[config.mk]
export PLATFORM = asap7
export DESIGN_NAME = udp_tx
export DESIGN_NICKNAME = d
export VERILOG_FILES = /design/src/rtl/udp_tx_pkg.sv /design/src/rtl/udp_tx_crc32.sv /design/src/rtl/udp_tx.sv
export SDC_FILE = /design/constraint.sdc
export NUM_CORES = 1
export LEC_CHECK = 0
export BUFFER_PORTS_ARGS = -buffer_cell BUFx2_ASAP7_75t_R
export CORE_UTILIZATION = 35
export CORNER = BC
export CTS_BUF_LIST = BUFx16f_ASAP7_75t_R
export CTS_CLUSTER_DIAMETER = 10
export DETAILED_ROUTE_END_ITERATION = 8
export PLACE_DENSITY = 0.6
export SYNTH_ARGS = -nofsm -noshare
export SYNTH_HDL_FRONTEND = slang
export SYNTH_SLANG_ARGS = --single-unit
[constraint.sdc]
# times in ps, capacitances in fF
create_clock -name rd_clk -period 770 [get_ports rd_clk]
set_input_delay 115.5 -clock rd_clk [delete_from_list [all_inputs] [get_ports rd_clk]]
set_output_delay 115.5 -clock rd_clk [all_outputs]
set_load 0.5 [all_outputs]
[src/rtl/udp_tx_pkg.sv]
// udp_tx shared package
// States, protocol constants and byte helpers
package udp_tx_pkg;

  typedef enum logic [3:0] {
    IDLE,
    CHKSUM,
    PREAMBLE,
    ETH_HDR,
    IP_HDR,
    UDP_HDR,
    PAYLOAD,
    PAD,
    FCS,
    IFG
  } state_t;

  localparam logic [15:0] ETH_TYPE_IPV4 = 16'h0800;
  localparam logic [7:0]  IP_PROTO_UDP  = 8'h11;
  localparam logic [7:0]  PREAMBLE_BYTE = 8'h55;
  localparam logic [7:0]  SFD_BYTE      = 8'hD5;
  localparam int          ETH_HDR_LEN   = 14;
  localparam int          IP_HDR_LEN    = 20;
  localparam int          UDP_HDR_LEN   = 8;
  localparam int          MIN_PAYLOAD   = 18;
  localparam logic [31:0] CRC_POLY      = 32'h04C11DB7;
  localparam logic [31:0] CRC_INIT      = 32'hFFFFFFFF;

  function automatic logic [31:0] bitrev32(
    input logic [31:0] v
  );
    logic [31:0] r;
    for (int i = 0; i < 32; i++) r[i] = v[31-i];
    return r;
  endfunction

  // byte i of a left-aligned 20-byte vector
  function automatic logic [7:0] pick_byte(
    input logic [159:0] v,
    input logic [4:0]   i
  );
    logic [159:0] t;
    t = v << {i, 3'b000};
    return t[159:152];
  endfunction

endpackage

[src/rtl/udp_tx_crc32.sv]
// crc32_d8: byte-wide reflected CRC-32
// Output is the complemented register value
module crc32_d8
  import udp_tx_pkg::*;
(
  input  logic        clk,
  input  logic        rst_n,
  input  logic        clr,
  input  logic        en,
  input  logic [7:0]  data,
  output logic [31:0] crc
);

  localparam logic [31:0] POLY_R = bitrev32(CRC_POLY);

  logic [31:0] c_q;
  logic [31:0] c_n;

  // LSB-first update over one byte
  always_comb begin
    c_n = c_q;
    for (int i = 0; i < 8; i++) begin
      c_n = (c_n >> 1) ^ ((c_n[0] ^ data[i]) ? POLY_R : 32'h0);
    end
  end

  // CRC register, clr wins over en
  always_ff @(posedge clk or negedge rst_n) begin
    if (!rst_n)   c_q <= CRC_INIT;
    else if (clr) c_q <= CRC_INIT;
    else if (en)  c_q <= c_n;
  end

  assign crc = ~c_q;

endmodule

[src/rtl/udp_tx.sv]
// udp_tx: UDP/IPv4/Ethernet GMII frame transmitter
// Payload and FCS bytes bypass the txd register
module udp_tx
  import udp_tx_pkg::*;
#(
  parameter logic [47:0] BOARD_MAC  = 48'h00_11_22_33_44_55,
  parameter logic [47:0] DES_MAC    = 48'hFF_FF_FF_FF_FF_FF,
  parameter logic [31:0] BOARD_IP   = 32'hC0A8_010A,
  parameter logic [31:0] DES_IP     = 32'hC0A8_0166,
  parameter logic [15:0] BOARD_PORT = 16'd1234,
  parameter logic [15:0] DES_PORT   = 16'd1234,
  parameter int          IFG_CYCLES = 12
) (
  input  logic        rd_clk,
  input  logic        rst_n,
  input  logic        frame_tx_start,
  input  logic [15:0] rd_byte_num,
  input  logic [7:0]  rd_data,
  output logic        rd_en,
  output logic        frame_tx_done,
  output logic        gmii_tx_en,
  output logic [7:0]  gmii_txd
);

  state_t       state, state_n;
  logic [10:0]  cnt;
  logic [15:0]  n_q, id_q, chk_q;
  logic [31:0]  acc_q;
  logic [7:0]   byte_n, txd_q, fcs_b;
  logic         tx_en_q, rd_en_q, done_q;
  logic         pay_q, fcs_q, crc_en_q;
  logic [1:0]   fidx_q;
  logic [31:0]  crc;
  logic [15:0]  cnt16, tot_len, udp_len;
  logic [15:0]  pay_last, pad_last, fold;
  logic [159:0] eth_v, ip_v, udp_v;

  assign cnt16    = {5'b0, cnt};
  assign tot_len  = n_q + 16'd28;
  assign udp_len  = n_q + 16'd8;
  assign pay_last = n_q - 16'd1;
  assign pad_last = 16'(MIN_PAYLOAD - 1) - n_q;
  assign fold     = acc_q[31:16] + acc_q[15:0];

  assign eth_v = {DES_MAC, BOARD_MAC,
                  ETH_TYPE_IPV4, 48'h0};
  assign ip_v  = {8'h45, 8'h00, tot_len, id_q,
                  16'h4000, 8'h40, IP_PROTO_UDP,
                  chk_q, BOARD_IP, DES_IP};
  assign udp_v = {BOARD_PORT, DES_PORT, udp_len,
                  16'h0, 96'h0};

  // next state and next header byte
  always_comb begin
    state_n = state;
    byte_n  = 8'h00;
    unique case (state)
      IDLE:
        if (frame_tx_start) state_n = CHKSUM;
      CHKSUM:
        if (cnt == 11'd2) state_n = PREAMBLE;
      PREAMBLE: begin
        byte_n = (cnt == 11'd7) ? SFD_BYTE
                                : PREAMBLE_BYTE;
        if (cnt == 11'd7) state_n = ETH_HDR;
      end
      ETH_HDR: begin
        byte_n = pick_byte(eth_v, cnt[4:0]);
        if (cnt == 11'(ETH_HDR_LEN - 1))
          state_n = IP_HDR;
      end
      IP_HDR: begin
        byte_n = pick_byte(ip_v, cnt[4:0]);
        if (cnt == 11'(IP_HDR_LEN - 1))
          state_n = UDP_HDR;
      end
      UDP_HDR: begin
        byte_n = pick_byte(udp_v, cnt[4:0]);
        if (cnt == 11'(UDP_HDR_LEN - 1))
          state_n = (n_q == 16'd0) ? PAD : PAYLOAD;
      end
      PAYLOAD:
        if (cnt16 == pay_last)
          state_n = (n_q < 16'(MIN_PAYLOAD)) ? PAD
                                             : FCS;
      PAD:
        if (cnt16 == pad_last) state_n = FCS;
      FCS:
        if (cnt == 11'd3) state_n = IFG;
      IFG:
        if (cnt == 11'(IFG_CYCLES + 1))
          state_n = IDLE;
      default: state_n = IDLE;
    endcase
  end

  // state, byte counter, length and frame id
  always_ff @(posedge rd_clk or negedge rst_n) begin
    if (!rst_n) begin
      state <= IDLE;
      cnt   <= '0;
      n_q   <= '0;
      id_q  <= '0;
    end else begin
      state <= state_n;
      if (state_n != state || state == IDLE)
        cnt <= '0;
      else
        cnt <= cnt + 11'd1;
      if (state == IDLE && frame_tx_start)
        n_q <= rd_byte_num;
      if (state == IFG && state_n == IDLE)
        id_q <= id_q + 16'd1;
    end
  end

  // header checksum: sum, fold, fold+invert
  always_ff @(posedge rd_clk or negedge rst_n) begin
    if (!rst_n) begin
      acc_q <= '0;
      chk_q <= '0;
    end else if (state == CHKSUM) begin
      unique case (1'b1)
        (cnt == 11'd0):
          acc_q <= 32'h4500 + {16'h0, tot_len}
                 + {16'h0, id_q} + 32'h4000
                 + {16'h0, 8'h40, IP_PROTO_UDP}
                 + {16'h0, BOARD_IP[31:16]}
                 + {16'h0, BOARD_IP[15:0]}
                 + {16'h0, DES_IP[31:16]}
                 + {16'h0, DES_IP[15:0]};
        (cnt == 11'd1):
          acc_q <= {16'h0, fold};
        default:
          chk_q <= ~fold;
      endcase
    end
  end

  // registered line controls
  always_ff @(posedge rd_clk or negedge rst_n) begin
    if (!rst_n) begin
      tx_en_q  <= 1'b0;
      txd_q    <= '0;
      rd_en_q  <= 1'b0;
      done_q   <= 1'b0;
      pay_q    <= 1'b0;
      fcs_q    <= 1'b0;
      crc_en_q <= 1'b0;
      fidx_q   <= '0;
    end else begin
      tx_en_q  <= state inside {PREAMBLE, ETH_HDR,
                  IP_HDR, UDP_HDR, PAYLOAD, PAD, FCS};
      txd_q    <= byte_n;
      rd_en_q  <= (state_n == PAYLOAD);
      done_q   <= (state == IFG) &&
                  (cnt == 11'(IFG_CYCLES));
      pay_q    <= (state == PAYLOAD);
      fcs_q    <= (state == FCS);
      crc_en_q <= state inside {ETH_HDR, IP_HDR,
                  UDP_HDR, PAYLOAD, PAD};
      fidx_q   <= cnt[1:0];
    end
  end

  // FCS byte select, least significant first
  always_comb begin
    unique case (fidx_q)
      2'd0:    fcs_b = crc[7:0];
      2'd1:    fcs_b = crc[15:8];
      2'd2:    fcs_b = crc[23:16];
      default: fcs_b = crc[31:24];
    endcase
  end

  assign gmii_txd = pay_q ? rd_data
                  : fcs_q ? fcs_b : txd_q;

  crc32_d8 u_crc (
    .clk   (rd_clk),
    .rst_n (rst_n),
    .clr   (state == PREAMBLE),
    .en    (crc_en_q),
    .data  (gmii_txd),
    .crc   (crc)
  );

  assign gmii_tx_en    = tx_en_q;
  assign rd_en         = rd_en_q;
  assign frame_tx_done = done_q;

endmodule

==> key figures, run 1 <==
Finish
  • Util after Layout: 38.4%
  • Nets: 1377
  • Share of cells above drive strength 1: 34.4%
  • Diode count: 0
  • P&R area growth vs syn: 7.97%

CTS
  • Clk Latency, worst-skew pair: 50 ps
  • Clk buf depth: 2
  • Clock Sinks: 130
  • Cts repair resizes: 0
  • Clock slew at reported path FFs: ~9.7 ps
  • Cts bufs inserted: 17
  • Hold Buf Count CTS: 0
  • H-tree lvl count: 4
  • Clk root buf: BUFx16f
  • CTS tree: done
  • Postcts setup bufs: 0

STA
  • Final Skew: 5.61 ps
  • Least-Margin Pin Slew: roughly 240 ps
  • Fin. Hold Viols: 0
  • Final Setup Violations: 0
  • Post-route minimum period: 516 ps
  • Setup ws final: 254 ps
  • RSZ-0062 raised after global routing: no
  • Period utilization: about two thirds
  • Pins over their slew limit: 0
  • Setup TNS: 0 ps
  • Peak Freq: 1.94 GHz
  • Slew headroom: 24.2%

Global routing
  • First-pass GRT wire length: approximately 5900 µm
  • Largest net degree at the start of global routing: slightly below 70
  • GRT Total Usage: 8.27%
  • Grt ovf: 0
  • Number of global-route vias before repair: 10500

Hold path
  • Worst hold path class: reg2reg

Yosys
  • Number of synthesized register bits: 130
  • Main synth FF type: DFFASRHQNx1
  • Distinct cell type count after synthesis: 44
  • Mapped Area: 168 µm²
  • Post-synthesis sequential area ratio: 29.4%
  • Average size of a mapped cell: 0.134 µm²
  • YS warnings: 1
  • Mapped Cells: about 1200
  • Async S/R FF share, synth: 100%

Run status
  • Outcome: completed

Floorplan
  • Die X: 23.9 µm
  • Row cnt: 80
  • Initial core utilization: approximately 36%
  • Die Footprint: 571 µm²
  • Die height: 23.9 µm
  • Core region area: 471 µm²
  • I/O pins: 38

Worst setup path
  • CP Max Fanout: 29
  • Crit. End Element: flop
  • CP Launch Type: flop
  • Critical Path RT: ~800 ps
  • CP arrival: 549 ps
  • WS Path Type: reg2reg

Detailed routing
  • Final WL: 3860 µm
  • Final ANT Viol Nets: 0
  • Post-DR wirelength/cell: 2.54 µm
  • DRT Pass-1 Iters: 4
  • First-iteration detailed-routing DRC count: 303
  • Via density: roughly 8
  • Vias: ~12000
  • DR DRC count: 0

Power
  • Tot Pwr: between 2000 and 3000 µW
  • LEAKAGE: 0.108 µW
  • Pwr Density: 15300 nW/µm²
  • VDD IR max: roughly 0.0094 V

Place
  • GP Congestion: 0.594
  • Port Buffers: 37
  • DP HPWL: around 2800 µm
  • Worst slack, placed: 262 ps

Job
  • Maxcap violations: 0
==> state kept, by name, summed over array words and instances, names as in the netlist <==
signal,cells
acc_q,19
chk_q,16
cnt,11
crc_en_q,1
fcs_q,1
fidx_q,2
frame_tx_done,1
gmii_tx_en,1
id_q,16
n_q,16
pay_q,1
rd_en,1
state,4
txd_q,8
u_crc.c_q,32
==> kinds of logic after synthesis <==
family	after synthesis	synth area share, %
other	1	0.0261
buffers and inverters	178	6.35
adder cells (fa/ha/maj)	8	0.800
AND/OR/NAND/NOR	424	23.1
XOR/XNOR	168	16.1
AO/OA/AOI/OAI	340	24.3
flip-flops	130	29.4
==> report_power, final <==
part / total (µW) / switching (µW) / internal (µW) / leakage, µW
logic: 1890 / 791 / 1100 / 0.0864
registers: 543 / 181 / 362 / 0.0148
clock network: 345 / 134 / 211 / 0.00638
==> layer usage <==
layer	global-route usage (%)	vias to the layer above	routed length [µm]
M7	0	-	0
M6	0	0	0
M5	1.28	0	44
M4	1.74	38	316
M3	16.8	693	1920
M2	20.4	6946	1580
M1	-	4412	-
==> Yosys cell counts (2+ instances only) <==
| cell | number | share of area (%) |
|---|---|---|
| NAND2x1 | 82 | 4.3 |
| NOR2x1 | 57 | 3.0 |
| OR4x1 | 16 | 0.97 |
| AO22x1 | 6 | 0.47 |
| MAJx2 | 4 | 0.31 |
| NOR3x1 | 2 | 0.19 |
| AO221x1 | 18 | 1.6 |
| XNOR2x2 | 116 | 11 |
| AOI21x1 | 35 | 2.4 |
| AND4x1 | 22 | 1.3 |
| OAI21x1 | 19 | 1.3 |
| OAI22x1 | 9 | 0.78 |
| AOI211x1 | 9 | 0.94 |
| AO21x1 | 88 | 4.6 |
| AOI22x1 | 29 | 2.5 |
| AO211x2 | 4 | 0.56 |
| AND3x1 | 58 | 3.0 |
| OA22x2 | 3 | 0.26 |
| XOR2x2 | 51 | 4.9 |
| OR3x1 | 52 | 2.7 |
| OR5x1 | 9 | 0.63 |
| OA21x2 | 47 | 2.9 |
| NAND3x1 | 5 | 0.48 |
| AND5x1 | 6 | 0.42 |
| AND2x2 | 63 | 3.3 |
| INVx1 | 86 | 2.2 |
| FAx1 | 4 | 0.49 |
| BUFx6f | 2 | 0.17 |
| DFFASRHQNx1 | 130 | 29 |
| AO31x2 | 4 | 0.56 |
| AO32x1 | 16 | 1.1 |
| OA211x2 | 42 | 2.9 |
| OA31x2 | 5 | 0.65 |
| BUFx2 | 88 | 3.8 |
| OR2x2 | 51 | 2.7 |
| AOI221x1 | 2 | 0.24 |
| OA221x2 | 2 | 0.28 |
==> critical path, cell delays in order (launching register included) <==
cell and delay (ps):
DFFASRHQNx1 110, INVx1 86, AND2x2 34, OA211x2 23, OA221x2 28, AND4x1 20, AOI211x1 19, NAND2x1 16
OR5x1 47, OR4x1 35, NOR3x1 20, AND5x1 33, XNOR2x2 22
==> cells in the final DEF (no fill, tap or decap), drive strengths merged, types with 51 or more instances in the layout <==
master	count
TIEHI	130
XNOR2	117
XOR2	51
NAND2	82
AND2	63
OR2	51
INV	101
AO21	88
OR3	52
NOR2	57
AND3	58
DFFASRHQN	130
BUF	57
==> through the flow <==
| step | instances | hold slack [ps] | instance area [µm²] |
|---|---|---|---|
| after floorplan | 1378 | 37.2 | 173 |
| after global placement | 1487 | 38.1 | 174 |
| after global routing | 1519 | 39.8 | 181 |
| after CTS | 1519 | 38.5 | 181 |
| after detailed placement | 1487 | 38.3 | 174 |
| final | 1519 | 38.8 | 181 |
==> final cells by class <==
type                    instances  area [µm²]
clock buffers                  17        5.45
flip-flops and latches        130        49.3
well taps                     160        4.67
multi-input cells             940         108
inverters                      87        3.82
tie cells                     130        5.69
fillers                      2268         290
repair buffers                 40        3.03
clock inverters                15        1.40
==> path summary, 6_finish.rpt <==
kind                                            from                   endpoint  slack (ps)  depth (start not counted)
max reg2reg                         cnt[1]$_DFF_PN0_       id_q[15]$_DFFE_PN0P_         254                         12
max                                 cnt[1]$_DFF_PN0_       id_q[15]$_DFFE_PN0P_         254                         12
min                        u_crc.c_q[14]$_DFFE_PN1P_  u_crc.c_q[14]$_DFFE_PN1P_          39                          1
max in group asynchronous                      rst_n  u_crc.c_q[12]$_DFFE_PN1P_         505                          2
min in group asynchronous                      rst_n        id_q[5]$_DFFE_PN0P_          88                          1
min reg2reg                u_crc.c_q[14]$_DFFE_PN1P_  u_crc.c_q[14]$_DFFE_PN1P_          39                          1
Note: power is estimated with default switching activity, not from simulation.
==> run 2, diff against run 1 <==
- ABC_AREA: default -> 1
- PLACE_DENSITY: 0.6 -> 0.62
- clock period: 770 -> 420 ps (I/O delays scaled with it)
==> run 2 against run 1 <==
  * Sequential share of layout area fell by 1.8 points
  * Count of clock-buffer cells in the layout did not move
  * Highest routed layer unchanged
  * Final area grew 7.2%
  * Cell count is 12% higher
  * Register-to-register slack worse by 230 ps
  * Critical path depth rose by 4
  * Hold slack worse by 22 ps
  * Clock skew rose by 1.2 ps
  * Synthesized area increased by 4.7%
==> key figures, run 2 <==
Finish
  • P&R area growth vs syn: 10.5%
  • Share of cells above drive strength 1: 23.5%
  • Top flop regs: u_crc.c_q (32), acc_q (19)
  • Most common cell after layout, fill and taps aside: INVx1
  • Nets: 1553
  • Diode count: 0
  • Commonest cells after routing, fill and taps aside: 177 x INVx1, 130 x DFFASRHQNx1, 130 x TIEHIx1
  • Post-route insts no fill: roughly 1700
  • Util after Layout: approximately 39%
  • Max reg flops: 32
  • Design Area, Final: 194 µm²
  • Biggest register: u_crc.c_q

CTS
  • Hold Buf Count CTS: 0
  • Clock slew at reported path FFs: 10 ps
  • Clock Sinks: 130
  • H-tree lvl count: 4
  • CTS tree: done
  • Postcts setup bufs: 0
  • Cts repair resizes: 0
  • Clk buf depth: 2
  • Clk Latency, worst-skew pair: a little over 50 ps
  • Cts bufs inserted: 17
  • Clk root buf: BUFx16f

Global routing
  • Number of global-route vias before repair: 11300
  • Largest net degree at the start of global routing: 62
  • GRT Total Usage: 8.48%
  • Grt ovf: 0
  • First-pass GRT wire length: 6240 µm

STA
  • Final Skew: 6.86 ps
  • Pins over their slew limit: 0
  • Final Setup Violations: 0
  • RSZ-0062 raised after global routing: no
  • Post-route minimum period: between 300 and 400 ps
  • Fin. Hold Viols: 0
  • Period utilization: 93.2%
  • WHS: about 17 ps
  • Peak Freq: 2.56 GHz
  • Least-Margin Pin Slew: between 100 and 150 ps
  • Slew headroom: 61.2%
  • Setup TNS: 0 ps

Floorplan
  • Die X: 24.4 µm
  • Initial core utilization: 35.5%
  • I/O pins: 38
  • Die Footprint: 595 µm²
  • Core region area: 495 µm²
  • Row cnt: 82
  • Die height: 24.4 µm

Worst setup path
  • R2R Path Start: n_q[3]$_DFFE_PN0P_
  • Reg2Reg Setup Slack: roughly 29 ps
  • WS Path Type: reg2reg
  • CP Max Fanout: 7
  • CP arrival: 423 ps
  • CP Launch Type: flop
  • R2R cell count: 16
  • Critical Path RT: 452 ps
  • Crit. End Element: flop
  • Worst r2r dst: acc_q[16]$_DFFE_PN0P_

Yosys
  • Number of synthesized register bits: 130
  • Main synth FF type: DFFASRHQNx1
  • Area share of the largest cell type after synthesis: 28.1%
  • Mapped Cells: 1367
  • Average size of a mapped cell: 0.128 µm²
  • YS warnings: 1
  • Distinct cell type count after synthesis: 42
  • Post-synthesis sequential area ratio: 28.1%
  • Largest area contributor in the netlist: DFFASRHQNx1
  • Cell with the most instances after synthesis: INVx1
  • Mapped Area: 176 µm²
  • Async S/R FF share, synth: 100%
  • Synth cell count leaders: 177 x INVx1, 130 x DFFASRHQNx1, 122 x NOR2x1
  • Largest cells by area after synthesis: DFFASRHQNx1 28%, XOR2x2 9.8%, OAI21x1 6.2%

Place
  • DP HPWL: 3280 µm
  • DP Area: 187 µm²
  • GP Congestion: 0.599
  • Placed Cells: 1667
  • Port Buffers: 37

Detailed routing
  • Post-DR wirelength/cell: 2.43 µm
  • First-iteration detailed-routing DRC count: 200
  • Via density: 7.46
  • Final ANT Viol Nets: 0
  • DR DRC count: 0
  • Final WL: 4130 µm
  • Vias: 12700
  • DRT Pass-1 Iters: 4

Power
  • Net Switching: 276 µW
  • Net Sw Frac: 28.1%
  • Pwr Density: 5060 nW/µm²
  • Internal power: 705 µW
  • Logic pwr share: 2.9%
  • LEAKAGE: 0.125 µW
  • Clk pwr share: 65.7%
  • VDD IR max: 0.00277 V
  • Share of power burned in registers: 31.4%

Job
  • Maxcap violations: 0

Run status
  • Outcome: completed

Hold path
  • Worst hold path class: in2async
==> run 2: how the worst max path moves through the flow <==
stage                       startpoint                    end  slack [ps]  cells after the start
floorplan           n_q[5]$_DFFE_PN0P_  acc_q[16]$_DFFE_PN0P_          77                     16
global placement    n_q[3]$_DFFE_PN0P_  acc_q[16]$_DFFE_PN0P_          43                     16
detailed placement  n_q[3]$_DFFE_PN0P_  acc_q[16]$_DFFE_PN0P_          38                     16
CTS                 n_q[3]$_DFFE_PN0P_  acc_q[16]$_DFFE_PN0P_          23                     16
global route        n_q[3]$_DFFE_PN0P_  acc_q[16]$_DFFE_PN0P_          15                     16
finish              n_q[3]$_DFFE_PN0P_  acc_q[16]$_DFFE_PN0P_          29                     16
==> run 2: final cells by class <==
type,count,area (µm²)
Fill cell,2404,301
Clock buffer,17,5.45
Tie cell,130,5.69
Multi-Input combinational cell,993,113
Tap cell,164,4.78
Inverter,183,8.12
Clock inverter,15,1.72
Timing Repair Buffer,67,5.57
Sequential cell,130,49.3
==> run 2: critical path: stages, from the launching register on <==
cell,delay (ps)
DFFASRHQNx1,69
NAND2x2,26
OAI21x1,24
NOR2x2,22
NOR2x1,12
OAI21x1,35
INVx4,18
OAI21x1,26
NAND2x2,12
NOR2x1,10
AOI21x1,12
OAI21x1,19
AOI21x1,16
OAI21x1,20
AOI21x1,16
AND2x2,20
OAI21x1,8
==> run 2: power groups by stage <==
stage	clock (µW)	sequential [µW]	combinational (µW)
finish	645	308	28.4
global placement	0	314	28.3
floorplan	0	314	11.6
global route	670	308	30.9
detailed placement	0	314	28.5
CTS	654	308	28.5
==> run 2: per-stage QoR <==
step | setup slack (ps) | power [µW]
floorplan | 76.5 | 326
global placement | 42.6 | 343
detailed placement | 37.7 | 343
CTS | 23.1 | 991
global route | 15.0 | 1010
finish | 28.6 | 982
==> run 2: cell families after synthesis <==
kind of cell	count (synthesis)	share of synthesized area (%)
xor+xnor	137	12.5
simple gates	442	25.4
flops	130	28.1
compound gates	408	26.1
buf+inv	243	7.29
fa+ha+maj	6	0.614
other cells	1	0.0249
==> run 2: per-layer routing <==
layer	vias to the layer above	GRT usage, %	wire length, µm
M3	664	17.5	2070
M2	7234	20.7	1660
M4	38	1.81	354
M7	-	0	0
M1	4735	-	-
M5	0	1.15	41
M6	0	0	0
==> run 3, diff against run 2 <==
- ABC_AREA: 1 -> default
- RECOVER_POWER: default -> 50
==> run 3 against run 2 <==
  * Sequential share of layout area is 1.2 points higher
  * Clock power down 2%
  * Worst setup slack worse by 21 ps
  * Final area decreased by 4.5%
  * Power grew to 5.2 times the previous value
  * Critical endpoint is now id_q[15]$_DFFE_PN0P_
  * Flip-flop and latch count is the same
  * Fmax decreased by 5.0%
  * Global-route usage is 0.13 points lower
==> key figures, run 3 (synthesis gave the netlist of run 1 again) <==
Floorplan
  • Row cnt: 80
  • Die Footprint: 571 µm²
  • Core region area: 471 µm²
  • I/O pins: 38
  • Initial core utilization: 35.6%
  • Die height: 23.9 µm
  • Die X: 23.9 µm

Worst setup path
  • CP dominant cell by count: OA221x2
  • Crit. End Element: flop
  • Worst path slowest cell: DFFASRHQNx1
  • Critical Path RT: 452 ps
  • Max stage delay on crit path: slightly above 70 ps
  • Critical-path cell list: AND5x2 -> OA221x2 -> OA211x2 -> OA221x2 -> AND4x1 -> AOI211x1 -> NAND2x1 -> OR5x1 -> OR4x1 -> NOR3x1 -> AND5x1 -> XNOR2x2
  • CP arrival: 444 ps
  • Worst r2r dst: id_q[15]$_DFFE_PN0P_
  • Reg2Reg Setup Slack: 8 ps
  • CP delay by family, top: simple AND/OR/NAND/NOR gates
  • CP Max Fanout: 12
  • R2R cell count: 12
  • Worst path bufs/invs: 0
  • WS Path Type: reg2reg
  • R2R Path Start: n_q[2]$_DFFE_PN0P_
  • CP Launch Type: flop

CTS
  • Cts bufs inserted: 17
  • Clk Latency, worst-skew pair: 54 ps
  • Cts repair resizes: 0
  • Clock slew at reported path FFs: between 9 and 10 ps
  • Hold Buf Count CTS: 0
  • Clock Sinks: 130
  • Clk buf depth: 2
  • H-tree lvl count: 4
  • Clk root buf: BUFx16f
  • CTS tree: done
  • Postcts setup bufs: 0

Power
  • Share of power burned in registers: 16.8%
  • Logic pwr share: 70.9%
  • Internal power: 3090 µW
  • Net Sw Frac: 39.8%
  • Net Switching: 2040 µW
  • LEAKAGE: between 0.1 and 0.15 µW
  • Pwr Density: between 20000 and 30000 nW/µm²
  • Clk pwr share: 12.3%
  • VDD IR max: roughly 0.018 V

STA
  • Final Setup Violations: 0
  • Fin. Hold Viols: 0
  • Setup ws final: 7.99 ps
  • Slew headroom: 9.02%
  • RSZ-0062 raised after global routing: no
  • Pins over their slew limit: 0
  • Setup TNS: 0 ps
  • Period utilization: 98.1%
  • Final Skew: approximately 9.5 ps
  • Post-route minimum period: 412 ps
  • Least-Margin Pin Slew: 291 ps
  • Peak Freq: 2.43 GHz

Global routing
  • First-pass GRT wire length: approximately 6000 µm
  • Largest net degree at the start of global routing: 77
  • Number of global-route vias before repair: 10800
  • GRT Total Usage: 8.34%
  • Grt ovf: 0

Detailed routing
  • DRT Pass-1 Iters: 4
  • Post-DR wirelength/cell: 2.49 µm
  • Final WL: between 3000 and 4000 µm
  • Via density: 7.81
  • First-iteration detailed-routing DRC count: 245
  • Final ANT Viol Nets: 0
  • Vias: 12300
  • DR DRC count: 0

Finish
  • Nets: 1428
  • Top flop regs: u_crc.c_q (32), acc_q (19)
  • # fillers: around 2300
  • Commonest cells after routing, fill and taps aside: 130 x DFFASRHQNx1, 130 x TIEHIx1, 116 x XNOR2x2
  • Biggest register: u_crc.c_q
  • Area occupied by multi-input gates: 108 µm²
  • Max reg flops: 32
  • Diode count: 0
  • Share of cells above drive strength 1: 36.7%
  • FF+latch area: 49.3 µm²
  • Design Area, Final: 185 µm²
  • P&R area growth vs syn: 10.4%

Place
  • Port Buffers: 37
  • Worst slack, placed: around 18 ps
  • GP Congestion: 0.584
  • DP Area: 179 µm²
  • DP HPWL: 2910 µm

Hold path
  • Hold Startpoint: rd_byte_num[5]
  • Hold depth: 2
  • Hold EP: n_q[5]$_DFFE_PN0P_
  • Worst hold path class: in2reg

Job
  • Maxcap violations: 0

Run status
  • Outcome: completed
## run 3: cell type report
| cell class | count | area share [%] |
|---|---|---|
| Tie cell | 130 | 3.07 |
| Tap cell | 160 | 2.52 |
| Timing Repair Buffer | 91 | 4.04 |
| Clock inverter | 13 | 0.590 |
| Sequential cell | 130 | 26.6 |
| Multi-Input combinational cell | 940 | 58.2 |
| Inverter | 87 | 2.06 |
| Clock buffer | 17 | 2.94 |
## run 3: power groups by stage
stage	clock, µW	combinational, µW	sequential [µW]
floorplan	0	3360	798
global placement	0	3610	867
detailed placement	0	3630	867
CTS	639	3640	861
global route	653	3770	875
finish	632	3640	862
## run 3: stage by stage
step	hold slack, ps	util, %	power [µW]	cells
after floorplan	37.2	-	4150	1378
after global placement	38.1	38.0	4480	1538
after detailed placement	38.3	38.0	4500	1538
after CTS	12.7	39.4	5140	1568
after global routing	21.8	39.3	5290	1568
final	21.9	39.3	5130	1568
## run 3: worst register-to-register path: stages (launching register included)
cell	delay, ps
DFFASRHQNx1	71
AND5x2	47
OA221x2	27
OA211x2	28
OA221x2	18
AND4x1	19
AOI211x1	20
NAND2x1	16
OR5x1	40
OR4x1	34
NOR3x1	20
AND5x1	33
XNOR2x2	22
## run 3: metal layers
| layer | up-vias | global-route usage (%) | wire length (µm) |
|---|---|---|---|
| M7 | - | 0 | 0 |
| M6 | 0 | 0 | 0 |
| M5 | 0 | 1.33 | 48 |
| M4 | 49 | 1.72 | 317 |
| M3 | 681 | 17.0 | 1960 |
| M2 | 7010 | 20.5 | 1580 |
| M1 | 4512 | - | - |
## run 3: worst max-delay path by stage
stage / from / end / slack (ps) / depth (start not counted)
after CTS: n_q[2]$_DFFE_PN0P_ / id_q[15]$_DFFE_PN0P_ / 11 / 12
after detailed placement: n_q[2]$_DFFE_PN0P_ / id_q[14]$_DFFE_PN0P_ / 18 / 12
final: n_q[2]$_DFFE_PN0P_ / id_q[15]$_DFFE_PN0P_ / 8 / 12
after floorplan: n_q[1]$_DFFE_PN0P_ / acc_q[15]$_DFFE_PN0P_ / 21 / 18
after global routing: n_q[2]$_DFFE_PN0P_ / id_q[15]$_DFFE_PN0P_ / 1 / 12
after global placement: n_q[2]$_DFFE_PN0P_ / id_q[14]$_DFFE_PN0P_ / 21 / 12
